==> src/rtl/seg_scan_driver.sv <==
// Multi-digit seven-segment driver: latched hex value, parallel and scanned views.
// Optional blink feature enabled by defining SEG_BLINK_EN.
module seg_scan_driver #(
  parameter int DIGITS    = 8,
  parameter int SCAN_DIV  = 1000,
  parameter int BLINK_DIV = 25000000
) (
  input  logic                  clk,
  input  logic                  rst,
  input  logic                  load,
  input  logic [4*DIGITS-1:0]   data,
  input  logic [DIGITS-1:0]     blank_mask,
  input  logic                  lz_en,
  input  logic [DIGITS-1:0]     blink_mask,
  output logic [7*DIGITS-1:0]   seg_all,
  output logic [6:0]            seg_out,
  output logic [DIGITS-1:0]     an,
  output logic                  valid
);

  localparam int IW = (DIGITS > 1) ? $clog2(DIGITS) : 1;
  localparam int PW = (SCAN_DIV > 1) ? $clog2(SCAN_DIV) : 1;
  localparam logic [IW-1:0] IDX_MAX = IW'(DIGITS - 1);
  localparam logic [PW-1:0] PRE_MAX = PW'(SCAN_DIV - 1);

  typedef enum logic {EMPTY, SHOW} state_t;

  state_t                  state, state_nx;
  logic [4*DIGITS-1:0]     data_q;
  logic [DIGITS-1:0]       blank_q;
  logic                    lz_q;
  logic [PW-1:0]           pre;
  logic [IW-1:0]           idx;
  logic [DIGITS-1:0]       blink_blank;
  logic [DIGITS-1:0]       upper_zero;
  logic [DIGITS-1:0]       dig_blank;
  logic [DIGITS-1:0][6:0]  pat;
  logic [6:0]              sel_pat;

  function automatic logic [6:0] hex7(input logic [3:0] h);
    logic [6:0] s;
    unique case (h)
      4'h0: s = 7'b1000000;
      4'h1: s = 7'b1111001;
      4'h2: s = 7'b0100100;
      4'h3: s = 7'b0110000;
      4'h4: s = 7'b0011001;
      4'h5: s = 7'b0010010;
      4'h6: s = 7'b0000010;
      4'h7: s = 7'b1111000;
      4'h8: s = 7'b0000000;
      4'h9: s = 7'b0010000;
      4'hA: s = 7'b0001000;
      4'hB: s = 7'b0000011;
      4'hC: s = 7'b1000110;
      4'hD: s = 7'b0100001;
      4'hE: s = 7'b0000110;
      4'hF: s = 7'b0001110;
    endcase
    return s;
  endfunction

  always_ff @(posedge clk) begin
    if (rst) state <= EMPTY;
    else     state <= state_nx;
  end

  always_comb begin
    state_nx = state;
    if (load) state_nx = SHOW;
  end

  assign valid = (state == SHOW);

  always_ff @(posedge clk) begin
    if (rst) begin
      data_q  <= '0;
      blank_q <= '0;
      lz_q    <= 1'b0;
    end else if (load) begin
      data_q  <= data;
      blank_q <= blank_mask;
      lz_q    <= lz_en;
    end
  end

  // Scan prescaler and digit index free-run in both states.
  always_ff @(posedge clk) begin
    if (rst) begin
      pre <= '0;
      idx <= '0;
    end else if (pre == PRE_MAX) begin
      pre <= '0;
      idx <= (idx == IDX_MAX) ? '0 : idx + IW'(1);
    end else begin
      pre <= pre + PW'(1);
    end
  end

`ifdef SEG_BLINK_EN
  localparam int BW = (BLINK_DIV > 1) ? $clog2(BLINK_DIV) : 1;
  localparam logic [BW-1:0] BLINK_MAX = BW'(BLINK_DIV - 1);

  logic [BW-1:0] blink_cnt;
  logic          blink_phase;

  always_ff @(posedge clk) begin
    if (rst) begin
      blink_cnt   <= '0;
      blink_phase <= 1'b0;
    end else if (blink_cnt == BLINK_MAX) begin
      blink_cnt   <= '0;
      blink_phase <= ~blink_phase;
    end else begin
      blink_cnt <= blink_cnt + BW'(1);
    end
  end

  assign blink_blank = blink_phase ? blink_mask : '0;
`else
  logic unused_blink;
  assign unused_blink = ^blink_mask;
  assign blink_blank  = '0;
`endif

  // A digit is a leading zero when it and every higher nibble are zero.
  always_comb begin
    upper_zero = '0;
    dig_blank  = '0;
    pat        = '1;
    for (int unsigned i = 0; i < DIGITS; i++) begin
      upper_zero[i] = ((data_q >> (4 * i)) == '0);
      dig_blank[i]  = blank_q[i] | (lz_q & (i != 0) & upper_zero[i]) | blink_blank[i];
      if (state == SHOW && !dig_blank[i])
        pat[i] = hex7(data_q[4*i +: 4]);
    end
  end

  always_comb begin
    sel_pat = '1;
    for (int unsigned i = 0; i < DIGITS; i++)
      if (idx == IW'(i)) sel_pat = pat[i];
  end

  always_ff @(posedge clk) begin
    if (rst) begin
      seg_all <= '1;
      seg_out <= '1;
      an      <= '1;
    end else begin
      seg_all <= pat;
      seg_out <= sel_pat;
      an      <= (state == SHOW) ? ~(DIGITS'(1) << idx) : '1;
    end
  end

endmodule

==> config.mk <==
export PLATFORM = ihp-sg13g2
export DESIGN_NAME = seg_scan_driver
export DESIGN_NICKNAME = d
export VERILOG_FILES = /design/src/rtl/seg_scan_driver.sv
export SDC_FILE = /design/constraint.sdc
export NUM_CORES = 1
export LEC_CHECK = 0
export ABC_AREA = 1
export BUFFER_PORTS_ARGS = -buffer_cell sg13g2_buf_2
export CAP_MARGIN = 10
export CORE_MARGIN = 24
export CORE_UTILIZATION = 52
export DETAILED_ROUTE_END_ITERATION = 10
export PLACE_DENSITY = 0.78
export REMOVE_ABC_BUFFERS = 1
export SLEW_MARGIN = 20
export SYNTH_ARGS = -nofsm -noshare
export SYNTH_HDL_FRONTEND = slang
export SYNTH_SLANG_ARGS = --single-unit
==> constraint.sdc <==
create_clock -name clk -period 1.3 [get_ports clk]
set_input_delay 0.26 -clock clk [delete_from_list [all_inputs] [get_ports clk]]
set_output_delay 0.26 -clock clk [all_outputs]
set_load 0.01 [all_outputs]
==> ihp-sg13g2_excerpts/config.mk <==
# From ihp-sg13g2/config.mk (excerpt)
# A value set with ?= is a default, which the design's own settings replace.
export DONT_USE_CELLS += \
sg13g2_lgcp_1 \
sg13g2_sighold \
sg13g2_slgcp_1 \
sg13g2_dfrbp_2
export MIN_ROUTING_LAYER    ?= Metal2
export MAX_ROUTING_LAYER    ?= Metal5
==> ihp-sg13g2_excerpts/tech.lef <==
# From ihp-sg13g2/lef/sg13g2_tech.lef (excerpt)
LAYER Metal1
  TYPE ROUTING ;
  DIRECTION HORIZONTAL ;
  PITCH 0.42 ;
  WIDTH 0.16 ;
END Metal1
LAYER Metal2
  TYPE ROUTING ;
  DIRECTION VERTICAL ;
  PITCH 0.48 ;
  WIDTH 0.20 ;
END Metal2
LAYER Metal3
  TYPE ROUTING ;
  DIRECTION HORIZONTAL ;
  PITCH 0.42 ;
  WIDTH 0.20 ;
END Metal3
LAYER Metal4
  TYPE ROUTING ;
  DIRECTION VERTICAL ;
  PITCH 0.48 ;
  WIDTH 0.20 ;
END Metal4
LAYER Metal5
  TYPE ROUTING ;
  DIRECTION HORIZONTAL ;
  PITCH 0.42 ;
  WIDTH 0.20 ;
END Metal5
# From ihp-sg13g2/lef/sg13g2_stdcell.lef (excerpt)
SITE CoreSite
  CLASS CORE ;
  SIZE 0.48 BY 3.78 ;
END CoreSite
==> ihp-sg13g2_excerpts/setRC.tcl <==
# From ihp-sg13g2/setRC.tcl (excerpt)
# Resistance in kohm and capacitance in pF, per um of wire. Final timing uses extracted values instead.
set_layer_rc -layer Metal2 -resistance 2.53519E-03 -capacitance 1.69121E-04
set_layer_rc -layer Metal3 -resistance 1.54329E-03 -capacitance 1.82832E-04
set_layer_rc -layer Metal4 -resistance 6.31424E-04 -capacitance 1.66454E-04
set_layer_rc -layer Metal5 -resistance 6.84051E-04 -capacitance 8.57431E-05
set_wire_rc -signal -resistance 2.07259E-03 -capacitance 1.73072E-04
set_wire_rc -clock -resistance 2.48603E-03 -capacitance 1.44812E-04
==> ihp-sg13g2_excerpts/cells.lib <==
/* An excerpt, not the whole library; the values are those that the flow read. It holds, for a
   selection of cell families, the type with the most instances after synthesis (run 1). It also
   covers part of the worst setup path after layout (run 1). Delay tables are given for some arcs of
   that path. Other cells, attributes and tables are omitted. */
/* ihp-sg13g2/lib/sg13g2_stdcell_typ_1p20V_25C.lib */
library (sg13g2_stdcell_typ_1p20V_25C) {
  delay_model : table_lookup;
  capacitive_load_unit (1,pf);
  leakage_power_unit : "1pW";
  time_unit : "1ns";
  voltage_unit : "1V";
  nom_temperature : 25;
  nom_voltage : 1.2;
  operating_conditions (sg13g2_stdcell_typ_1p20V_25C) {
    process : 1;
    temperature : 25;
    voltage : 1.2;
  }
  lu_table_template (TIMING_DELAY_7x7ds1) {
    variable_1 : input_net_transition;
    variable_2 : total_output_net_capacitance;
  }
  cell (sg13g2_a21oi_1) {
    area : 9.072;
    pin (Y) {
      direction : "output";
      function : "!((A1*A2)+B1)";
      max_capacitance : 0.3;
      timing () {
        related_pin : "A1";
        timing_sense : negative_unate;
        timing_type : combinational;
        cell_rise (TIMING_DELAY_7x7ds1) {
          index_1 ("0.0186, 0.0966, 0.174, 0.3294, 0.6408, 1.263, 2.5074");
          index_2 ("0.001, 0.0234, 0.039, 0.0648, 0.108, 0.18, 0.3");
          values ( \
            "0.0469102, 0.178703, 0.268736, 0.417645, 0.666346, 1.08112, 1.77306", \
            "0.0726478, 0.211162, 0.301619, 0.450773, 0.700058, 1.11469, 1.80719", \
            "0.0867366, 0.238452, 0.33006, 0.479457, 0.728737, 1.14493, 1.8359", \
            "0.104241, 0.286579, 0.384197, 0.536899, 0.787412, 1.20277, 1.8944", \
            "0.123357, 0.362764, 0.476565, 0.644055, 0.90416, 1.32262, 2.015", \
            "0.142695, 0.469674, 0.613915, 0.814119, 1.10644, 1.5496, 2.25152", \
            "0.167298, 0.610371, 0.806202, 1.06678, 1.42268, 1.93598, 2.69387" \
          );
        }
      }
    }
    pin (A1) {
      direction : "input";
      capacitance : 0.00301392;
    }
    pin (A2) {
      direction : "input";
      capacitance : 0.00304949;
    }
    pin (B1) {
      direction : "input";
      capacitance : 0.00287829;
    }
  }
  cell (sg13g2_dfrbpq_1) {
    area : 48.9888;
    cell_leakage_power : 510.516;
    pin (Q) {
      direction : "output";
      function : "IQ";
      max_capacitance : 0.3;
    }
    pin (CLK) {
      direction : "input";
      capacitance : 0.00276968;
    }
    pin (D) {
      direction : "input";
      capacitance : 0.00141962;
    }
    pin (RESET_B) {
      direction : "input";
      capacitance : 0.00508666;
    }
    ff (IQ,IQN) {
      clear : "RESET_B'";
      clocked_on : "CLK";
      next_state : "D";
    }
  }
  cell (sg13g2_inv_1) {
    area : 5.4432;
    cell_leakage_power : 63.0032;
    pin (Y) {
      direction : "output";
      function : "!(A)";
      max_capacitance : 0.3;
    }
    pin (A) {
      direction : "input";
      capacitance : 0.00286745;
    }
  }
  cell (sg13g2_nand2_1) {
    area : 7.2576;
    cell_leakage_power : 81.2456;
    pin (Y) {
      direction : "output";
      function : "!(A*B)";
      max_capacitance : 0.3;
    }
    pin (A) {
      direction : "input";
      capacitance : 0.00288593;
    }
    pin (B) {
      direction : "input";
      capacitance : 0.00297812;
    }
  }
  cell (sg13g2_nand2_2) {
    area : 10.8864;
    pin (Y) {
      direction : "output";
      function : "!(A*B)";
      max_capacitance : 0.6;
      timing () {
        related_pin : "B";
        timing_sense : negative_unate;
        timing_type : combinational;
        cell_fall (TIMING_DELAY_7x7ds1) {
          index_1 ("0.0186, 0.0966, 0.174, 0.3294, 0.6408, 1.263, 2.5074");
          index_2 ("0.001, 0.0468, 0.078, 0.1296, 0.216, 0.36, 0.6");
          values ( \
            "0.0335398, 0.133185, 0.199677, 0.309473, 0.493418, 0.799786, 1.31017", \
            "0.0573555, 0.170153, 0.237361, 0.347459, 0.53152, 0.838136, 1.34871", \
            "0.0707263, 0.201703, 0.271956, 0.383336, 0.567648, 0.874229, 1.38559", \
            "0.0874377, 0.253501, 0.332187, 0.450887, 0.638709, 0.946017, 1.45676", \
            "0.109149, 0.33448, 0.431088, 0.567201, 0.771483, 1.08904, 1.60204", \
            "0.141235, 0.454795, 0.580609, 0.752435, 0.993675, 1.34648, 1.8855", \
            "0.190172, 0.620193, 0.797667, 1.02807, 1.33693, 1.76615, 2.37824" \
          );
        }
      }
    }
    pin (A) {
      direction : "input";
      capacitance : 0.00559162;
    }
    pin (B) {
      direction : "input";
      capacitance : 0.00571313;
    }
  }
  cell (sg13g2_nor2_1) {
    area : 7.2576;
    cell_leakage_power : 82.9235;
    pin (Y) {
      direction : "output";
      function : "!(A+B)";
      max_capacitance : 0.3;
    }
    pin (A) {
      direction : "input";
      capacitance : 0.00304068;
    }
    pin (B) {
      direction : "input";
      capacitance : 0.00291906;
    }
  }
  cell (sg13g2_nor2_2) {
    area : 10.8864;
    pin (Y) {
      direction : "output";
      function : "!(A+B)";
      max_capacitance : 0.3;
      timing () {
        related_pin : "B";
        timing_sense : negative_unate;
        timing_type : combinational;
        cell_fall (TIMING_DELAY_7x7ds1) {
          index_1 ("0.0186, 0.0966, 0.174, 0.3294, 0.6408, 1.263, 2.5074");
          index_2 ("0.001, 0.0234, 0.039, 0.0648, 0.108, 0.18, 0.3");
          values ( \
            "0.0197571, 0.0476104, 0.0650549, 0.0937577, 0.141823, 0.221673, 0.354802", \
            "0.0386333, 0.0870498, 0.10944, 0.141944, 0.191559, 0.271936, 0.405015", \
            "0.0485818, 0.112864, 0.141504, 0.180362, 0.23623, 0.320312, 0.454285", \
            "0.060578, 0.150354, 0.188545, 0.239802, 0.308881, 0.40617, 0.549165", \
            "0.0757694, 0.202549, 0.257308, 0.327136, 0.420615, 0.5438, 0.714947", \
            "0.0931214, 0.270547, 0.349765, 0.451501, 0.580804, 0.751288, 0.973879", \
            "0.108972, 0.352664, 0.46555, 0.612956, 0.803258, 1.04346, 1.35258" \
          );
        }
      }
    }
    pin (A) {
      direction : "input";
      capacitance : 0.00580332;
    }
    pin (B) {
      direction : "input";
      capacitance : 0.00560432;
    }
  }
}
Cells and area after synthesis (run 1), for the excerpt's cell types
{"cell": "nor2_1", "count": 188, "area_um2": 1364.4}
{"cell": "dfrbpq_1", "count": 182, "area_um2": 8916.0}
{"cell": "nand2_1", "count": 132, "area_um2": 958.0}
{"cell": "inv_1", "count": 109, "area_um2": 593.3}
{"cell": "a21oi_1", "count": 70, "area_um2": 635.0}
{"cell": "nand2_2", "count": 21, "area_um2": 228.6}
{"cell": "nor2_2", "count": 4, "area_um2": 43.5}
{"cell": "other types (27)", "count": 235, "area_um2": 2699.2}
{"cell": "total", "count": 941, "area_um2": 15438.1}

Slew, load and delay along the final worst setup path (run 1)
With extracted wires. A load is pins plus wire; the timer also models wire resistance, so a delay can differ from the table's value at that load.
{"block": "layout_path_start", "kind": "flip-flop to flip-flop", "launch_clock_arrival_ns": 0.3678}
{"cell": "dfrbpq_2", "pins": "CLK to Q", "edges": "rise to fall", "wire_delay_in_ns": 0.0000, "in_slew_ns": 0.0288, "load_cap_pF": 0.0104, "arc_delay_ns": 0.1845, "out_arrival_ns": 0.5523}
{"cell": "nor2_2", "pins": "A to Y", "edges": "fall to rise", "wire_delay_in_ns": 0.0001, "in_slew_ns": 0.0296, "load_cap_pF": 0.0063, "arc_delay_ns": 0.0587, "out_arrival_ns": 0.6111}
{"cell": "nand2_2", "pins": "A to Y", "edges": "rise to fall", "wire_delay_in_ns": 0.0001, "in_slew_ns": 0.0444, "load_cap_pF": 0.0069, "arc_delay_ns": 0.0485, "out_arrival_ns": 0.6597}
{"cell": "nor2b_2", "pins": "A to Y", "edges": "fall to rise", "wire_delay_in_ns": 0.0000, "in_slew_ns": 0.0364, "load_cap_pF": 0.0157, "arc_delay_ns": 0.0801, "out_arrival_ns": 0.7398}
{"cell": "nand3_1", "pins": "A to Y", "edges": "rise to fall", "wire_delay_in_ns": 0.0003, "in_slew_ns": 0.0816, "load_cap_pF": 0.0142, "arc_delay_ns": 0.1502, "out_arrival_ns": 0.8903}
{"cell": "nor3_2", "pins": "C to Y", "edges": "fall to rise", "wire_delay_in_ns": 0.0003, "in_slew_ns": 0.1417, "load_cap_pF": 0.0150, "arc_delay_ns": 0.1458, "out_arrival_ns": 1.0364}
{"cell": "buf_1", "pins": "A to X", "edges": "rise to rise", "wire_delay_in_ns": 0.0002, "in_slew_ns": 0.1384, "load_cap_pF": 0.0038, "arc_delay_ns": 0.1027, "out_arrival_ns": 1.1392}
{"cell": "or3_2", "pins": "C to X", "edges": "rise to rise", "wire_delay_in_ns": 0.0000, "in_slew_ns": 0.0301, "load_cap_pF": 0.0535, "arc_delay_ns": 0.1534, "out_arrival_ns": 1.2927}
{"cell": "nor2_2", "pins": "B to Y", "edges": "rise to fall", "wire_delay_in_ns": 0.0006, "in_slew_ns": 0.1167, "load_cap_pF": 0.0138, "arc_delay_ns": 0.0710, "out_arrival_ns": 1.3643}
{"cell": "a21oi_1", "pins": "A1 to Y", "edges": "fall to rise", "wire_delay_in_ns": 0.0002, "in_slew_ns": 0.0472, "load_cap_pF": 0.0103, "arc_delay_ns": 0.1120, "out_arrival_ns": 1.4764}
{"cell": "nand2_2", "pins": "B to Y", "edges": "rise to fall", "wire_delay_in_ns": 0.0002, "in_slew_ns": 0.1130, "load_cap_pF": 0.0090, "arc_delay_ns": 0.0805, "out_arrival_ns": 1.5571}
{"cell": "nand2_1", "pins": "A to Y", "edges": "fall to rise", "wire_delay_in_ns": 0.0002, "in_slew_ns": 0.0469, "load_cap_pF": 0.0038, "arc_delay_ns": 0.0392, "out_arrival_ns": 1.5965}
{"cell": "nand2_1", "pins": "A to Y", "edges": "rise to fall", "wire_delay_in_ns": 0.0000, "in_slew_ns": 0.0341, "load_cap_pF": 0.0046, "arc_delay_ns": 0.0506, "out_arrival_ns": 1.6471}
{"cell": "nand2_1", "pins": "A to Y", "edges": "fall to rise", "wire_delay_in_ns": 0.0000, "in_slew_ns": 0.0400, "load_cap_pF": 0.0023, "arc_delay_ns": 0.0324, "out_arrival_ns": 1.6795}
{"block": "layout_capture", "t_arrival_ns": 1.6795, "required_ns": 1.5472, "path_slack_ns": -0.1324}

==> results.toml, run 1 <==
[critical_path]
cp-start-kind = "flip-flop"
crit_chain = "nor2_2 > nand2_2 > nor2b_2 > nand3_1 > nor3_2 > buf_1 > or3_2 > nor2_2 > a21oi_1 > nand2_2 > nand2_1 > nand2_1 > nand2_1"
crit_type = "flip-flop to flip-flop"
crit_top_cell = "nand2_1"
slowest_stage = "dfrbpq_2"
endpoint_kind = "flip-flop"
crit_cells = 13
crit_arrival_ps = 1680
critPathBufInv = 1
required_ps = 1550
cp_max_fo = 7
rr_worst_depth = 13
path_delay_family = "simple AND/OR/NAND/NOR gates"
worst_path_largest_cell_delay_ps = 180

[finish]
syn_to_final_growth_pct = 33.68
final_cells = 1440
final_area_sq_um = 20640
antenna_cells = 0
fin_nets = 1484
post-route-util_pct = 72.21
drive_gt1_share_pct = 22.29
nFillCells = 1322

[sta]
drv_fanout = 1
fin_ws_ps = -132.4
min_period_ps = 1432
fin_hold_ws_ps = 63.97
rsz0062_at_grt = "yes"
fin_setup_tns_ps = -727.9
hold_violations = 0
post-route-period-util_pct = 110.2
setup_violations = 7
slew_headroom_pct = 87.71
fmax_ghz = 0.6982
finClkSkew_ps = 9.079
drv_slew = 0
worst_pin_slew_ps = 308.1

[synth]
synth.distinct_cells = 34
synth-seq-cells = 182
synth_simple_gate_area_share_pct = 25.49
syn_inst = 941
yosysWarnings = 1
synth_comb_area_leader = "simple AND/OR/NAND/NOR gates"
synthMuxAreaShare_pct = 0.3526
synth_area_per_cell_sq_um = 16.41
synth-xor-area-share_pct = 0.09402
syn-cell-area_sq_um = 15440
ys.flop_type = "dfrbpq_1"
ys_seq_area_share_pct = 57.75
synth_compound_area_share_pct = 9.186

[grt]
grt_pass1_vias = 7402
grt_max_degree = 17
top_usage_layer = "Metal2"
grtUsagemetal3_pct = 12.08
grtUsagemetal4_pct = 0.3914
grt_overflow_total = 0
antenna_found_initial = 0
use_metal2_pct = 22.84
grt_first_pass_wirelength_mm = 47.63
grt_usage_pct = 8.517

[drt]
ant_nets = 0
wl_per_cell_microns = 21.21
drc = 0
first_pass_iters = 5
vias = 7421
routed_wl_mm = 30.54
drt-initial-drc-count = 470
vias_per_cell = 5.153

[power]
pwr-share-comb_pct = 7.8
switching_share_pct = 17.38
ir_drop_v = 0.01367
p_leak_nw = 631.3
power_density_nw_per_um2 = 697.4
switching_power_w = 0.002502
seqPwrFrac_pct = 54.6
intPower_w = 0.01189
clockPowerShare_pct = 37.6

[place]
globalplace.congestion = 0.5127
numPortBuffers = 115
post-dp-hpwl_mm = 23.99
dpl_cell_area_sq_um = 18860
dp_cells = 1376

[floorplanning]
taps = 0
core-area_sq_um = 28580
die_h_microns = 220.3
rows = 44
initial_utilization_pct = 54.02
dieArea_sq_um = 48530
num_io_pins = 124
die_w_microns = 220.3

[min_path]
hp-class = "primary input to flip-flop"
whs_path_depth = 3

[clock_tree]
cts_tree = "done"
clock_sinks = 182
clk_latency_ps = 370
htreeDepth = 5
cts.path.max_buffers = 3
ctsRootBufferMaster = "buf_8"
cts_hold_buffers = 0
cts_buffers = 49
path_clk_slew_ps = 30

[run_status]
status = "finished with violations"
violations = "fanout limit, setup timing"

[run]
maxCapViolations = 0
final cells by class:
class	count	area, sq um	area share, %
sequential	182	8920	43.22
multi-input combinational	609	5587	27.07
timing repair buffer	298	2649	12.84
clock buffer	49	1504	7.288
tie	182	1321	6.400
inverter	110	604.2	2.927
clock inverter	10	54.43	0.2637
synthesized netlist by cell type, types with 2 or more instances:
| library cell | instances | area (sq um) |
|---|---|---|
| nand2_1 | 132 | 958.0 |
| buf_1 | 15 | 108.9 |
| nor2b_2 | 2 | 25.40 |
| mux2_1 | 3 | 54.43 |
| nor3_1 | 21 | 190.5 |
| nor3_2 | 31 | 506.2 |
| nand3b_1 | 11 | 139.7 |
| dfrbpq_1 | 182 | 8916 |
| nor2_1 | 188 | 1364 |
| buf_8 | 6 | 141.5 |
| buf_2 | 10 | 90.72 |
| nand4_1 | 15 | 163.3 |
| a22oi_1 | 17 | 184.4 |
| nand2b_1 | 12 | 108.9 |
| nor2b_1 | 2 | 18.14 |
| o21ai_1 | 52 | 471.7 |
| nor2_2 | 4 | 43.55 |
| buf_4 | 7 | 101.6 |
| a21oi_1 | 70 | 635.0 |
| a21o_1 | 2 | 25.40 |
| inv_1 | 109 | 593.3 |
| a221oi_1 | 7 | 101.6 |
| nand3_1 | 12 | 108.9 |
| nand2_2 | 21 | 228.6 |
stage by stage:
stage          total power [W]  setup WS [ps]
4_1_cts                0.01443         -107.3
2_1_floorplan         0.008475         -347.1
6_report               0.01439         -132.4
3_5_place_dp          0.008981         -128.0
3_3_place_gp          0.008947         -99.86
5_1_grt                0.01483         -214.4
worst reg2reg max path: stages, from the launching register on:
cell and delay [ps]:
dfrbpq_2 180, nor2_2 60, nand2_2 50, nor2b_2 80, nand3_1 150, nor3_2 150, buf_1 100, or3_2 150
nor2_2 70, a21oi_1 110, nand2_2 80, nand2_1 40, nand2_1 50, nand2_1 30
path summary, 6_finish.rpt:
kind	start	to	slack, ps
worst max register to register	data_q[28]$_SDFFE_PP0P_	seg_out[6]$_SDFF_PP1_	-130
worst min register to register	pre[0]$_SDFF_PP0_	pre[0]$_SDFF_PP0_	300
worst min-delay path	blank_mask[5]	blank_q[5]$_SDFFE_PP0P_	60
worst max-delay path	data_q[28]$_SDFFE_PP0P_	seg_out[6]$_SDFF_PP1_	-130
power by group through the flow:
stage               clock, W  sequential, W  combinational (W)
floorplan                  0        0.00791           0.000564
global placement           0        0.00790            0.00105
detailed placement         0        0.00791            0.00107
CTS                  0.00548        0.00785            0.00110
global route         0.00569        0.00788            0.00126
finish               0.00542        0.00786            0.00112
cell usage in the layout, fill, tap and decap left out, drive strengths merged:
| master | count |
|---|---|
| nand2 | 153 |
| nor2 | 192 |
| a21oi | 70 |
| nor3 | 52 |
| nor4 | 2 |
| buf | 347 |
| nand4 | 15 |
| a21o | 2 |
| xnor2 | 1 |
| and2 | 1 |
| o21ai | 52 |
| a22oi | 17 |
| nand3b | 11 |
| nor2b | 4 |
| inv | 120 |
| or3 | 1 |
| dfrbpq | 182 |
| nand3 | 12 |
| a221oi | 7 |
| tiehi | 182 |
| nand2b | 13 |
| or2 | 1 |
| mux2 | 3 |
per-layer routing:
layer,vias to the layer above,routed length (microns),share of wire (%)
Metal5,-,15,0.049
Metal3,209,12080,40
Metal4,2,1346,4.4
Metal2,3219,17090,56
Metal1,3991,-,-
cell families after synthesis:
logic type | count (synthesis)
AO/OA/AOI/OAI | 148
XOR/XNOR | 1
buffers and inverters | 149
flip-flops | 182
multiplexers | 3
other | 1
AND/OR/NAND/NOR | 457
timing repair:
item                                    CTS  global route
endpoints found under the hold margin     0             0
pin swaps                                16            12
gates resized for setup                  22            31
endpoints found under the setup margin    7            39
setup buffers                            10             6
(Power assumes the default switching activity.)
==> run 2: changes to the inputs <==
- CORE_ASPECT_RATIO: not set -> 0.7
==> run 2 against run 1 <==
  * Highest routed layer unchanged
  * Non-clock buffer count increased by 45
  * Sequential power barely moved
  * Worst setup slack gained 6.2 ps
  * Worst hold slack lost 8.2 ps
  * Largest cell class unchanged
  * Combinational power grew 4%
  * The run still ends with fanout limit, setup timing unresolved
==> results.toml, run 2 (same netlist as run 1, synthesis figures left out) <==
[finish]
nFillCells = 1264
syn_to_final_growth_pct = 35.50
final_cell_mix = "183 x nor2_1, 182 x tiehi, 181 x dfrbpq_1"
seq_area_sq_um = 8918
final_cells = 1485
multi_input_area_sq_um = 5539
drive_gt1_share_pct = 20.54
final_common_cell = "nor2_1"
fin_nets = 1529
antenna_cells = 0
post-route-util_pct = 72.64

[grt]
grt_usage_pct = 8.605
grt_max_degree = 17
grt_overflow_total = 0
antenna_found_initial = 0
grt_pass1_vias = 7598
grt_first_pass_wirelength_mm = 48.89

[drt]
highest_layer = "Metal5"
wl_per_cell_microns = 21.43
drc = 0
vias = 7538
routed_wl_mm = 31.83
first_pass_iters = 4
vias_per_cell = 5.076
ant_nets = 0
drt-initial-drc-count = 371
metal2_length_mm = 17.25
metal4_length_mm = 1.007
routed-wl-metal3_mm = 13.53

[run_status]
status = "finished with violations"
violations = "fanout limit, setup timing"

[place]
post-dp-hpwl_mm = 24.97
numPortBuffers = 115
globalplace.congestion = 0.5100
dp_cells = 1420

[power]
pwr-share-comb_pct = 8.0
switching_share_pct = 17.51
clockPowerShare_pct = 37.6
p_leak_nw = 642.0
intPower_w = 0.01191
power_density_nw_per_um2 = 690.3
switching_power_w = 0.002529
seqPwrFrac_pct = 54.4
ir_drop_v = 0.009731

[sta]
hold_violations = 0
rsz0062_at_grt = "yes"
post-route-period-util_pct = 109.7
fin_setup_tns_ps = -869.4
fmax_ghz = 0.7012
min_period_ps = 1426
slew_headroom_pct = 88.74
drv_fanout = 1
setup_violations = 11
drv_slew = 0
finClkSkew_ps = 17.17
worst_pin_slew_ps = 282.4
fin_ws_ps = -126.2

[clock_tree]
path_clk_slew_ps = 30
cts_tree = "done"
ctsRootBufferMaster = "buf_8"
clock_sinks = 182
clk_latency_ps = 380
cts.path.max_buffers = 3
htreeDepth = 5
cts_buffers = 49

[critical_path]
crit_arrival_ps = 1680
worst_path_largest_cell_delay_ps = 210
critPathBufInv = 1
slowest_stage = "or3_2"
crit_type = "flip-flop to flip-flop"
endpoint_kind = "flip-flop"
required_ps = 1560
crit_top_cell = "nand2_2"
path_delay_family = "simple AND/OR/NAND/NOR gates"
crit_chain = "nor2_1 > and2_1 > nand3_1 > buf_2 > nor3_2 > or3_2 > nor2_1 > a21oi_1 > nand2_2 > nand2_2 > nand2_2 > nand2_2"
cp_max_fo = 7
cp-start-kind = "flip-flop"

[run]
maxCapViolations = 0

[min_path]
hp-class = "primary input to flip-flop"

[floorplanning]
initial_utilization_pct = 53.61
die_w_microns = 253.9
taps = 0
die_h_microns = 192.2
num_io_pins = 124
dieArea_sq_um = 48800
core-area_sq_um = 28800
rows = 37
[run 2: cell count changes in the layout (fill, tap and decap cells not counted), sizes merged]
cell,delta
buf,+44
dlygate4sd3,+1
[run 2: power by group through the flow]
stage	logic [W]	clock network (W)	registers, W
after floorplan	0.000564	0	0.00791
after global placement	0.00109	0	0.00790
final	0.00116	0.00543	0.00786
after detailed placement	0.00112	0	0.00791
after global routing	0.00130	0.00573	0.00787
after CTS	0.00114	0.00548	0.00786
[run 2: final cells by class]
cell class,count,area share (%)
clock buffer,49,7.190
clock inverter,10,0.2602
inverter,110,2.888
multi-input combinational,609,26.48
sequential,182,42.63
tie,182,6.314
timing repair buffer,343,14.24
[run 2: per-layer routing]
layer,global-route usage [%],up-vias
Metal1,-,4074
Metal2,21.49,3243
Metal3,13.74,214
Metal4,0.09953,7
Metal5,0,-
[run 2: worst reg2reg max path, stage delays in order, from the launching register on]
cell,delay [ps]
dfrbpq_1,170
nor2_1,80
and2_1,130
nand3_1,120
buf_2,110
nor3_2,130
or3_2,210
nor2_1,70
a21oi_1,90
nand2_2,70
nand2_2,40
nand2_2,50
nand2_2,30
[run 2: stage by stage]
step	area, sq um	power [W]	hold WS (ps)	setup slack (ps)
2_1_floorplan	16260	0.008475	246.3	-347.1
3_3_place_gp	19170	0.008988	257.8	-101.7
3_5_place_dp	19170	0.009027	267.1	-127.9
4_1_cts	20820	0.01447	39.53	-155.1
5_1_grt	20920	0.01491	2.086	-261.6
6_report	20920	0.01444	55.78	-126.2
[run 2: path summary, 6_finish.rpt]
check                          startpoint                 endpoint  slack (ps)  depth (start not counted)
setup / recovery  data_q[25]$_SDFFE_PP0P_    seg_out[4]$_SDFF_PP1_        -130                         12
hold reg to reg         pre[0]$_SDFF_PP0_        pre[0]$_SDFF_PP0_         270                          1
hold / removal              blank_mask[4]  blank_q[4]$_SDFFE_PP0P_          60                          3
setup reg to reg  data_q[25]$_SDFFE_PP0P_    seg_out[4]$_SDFF_PP1_        -130                         12
[run 2: timing repair]
| item | in CTS | in global routing |
|---|---|---|
| gates resized for setup | 16 | 20 |
| pin swaps | 9 | 3 |
| endpoints found under the setup margin | 13 | 33 |
| hold buffers | 0 | 1 |
| setup buffers | 7 | 5 |
| endpoints found under the hold margin | 0 | 1 |
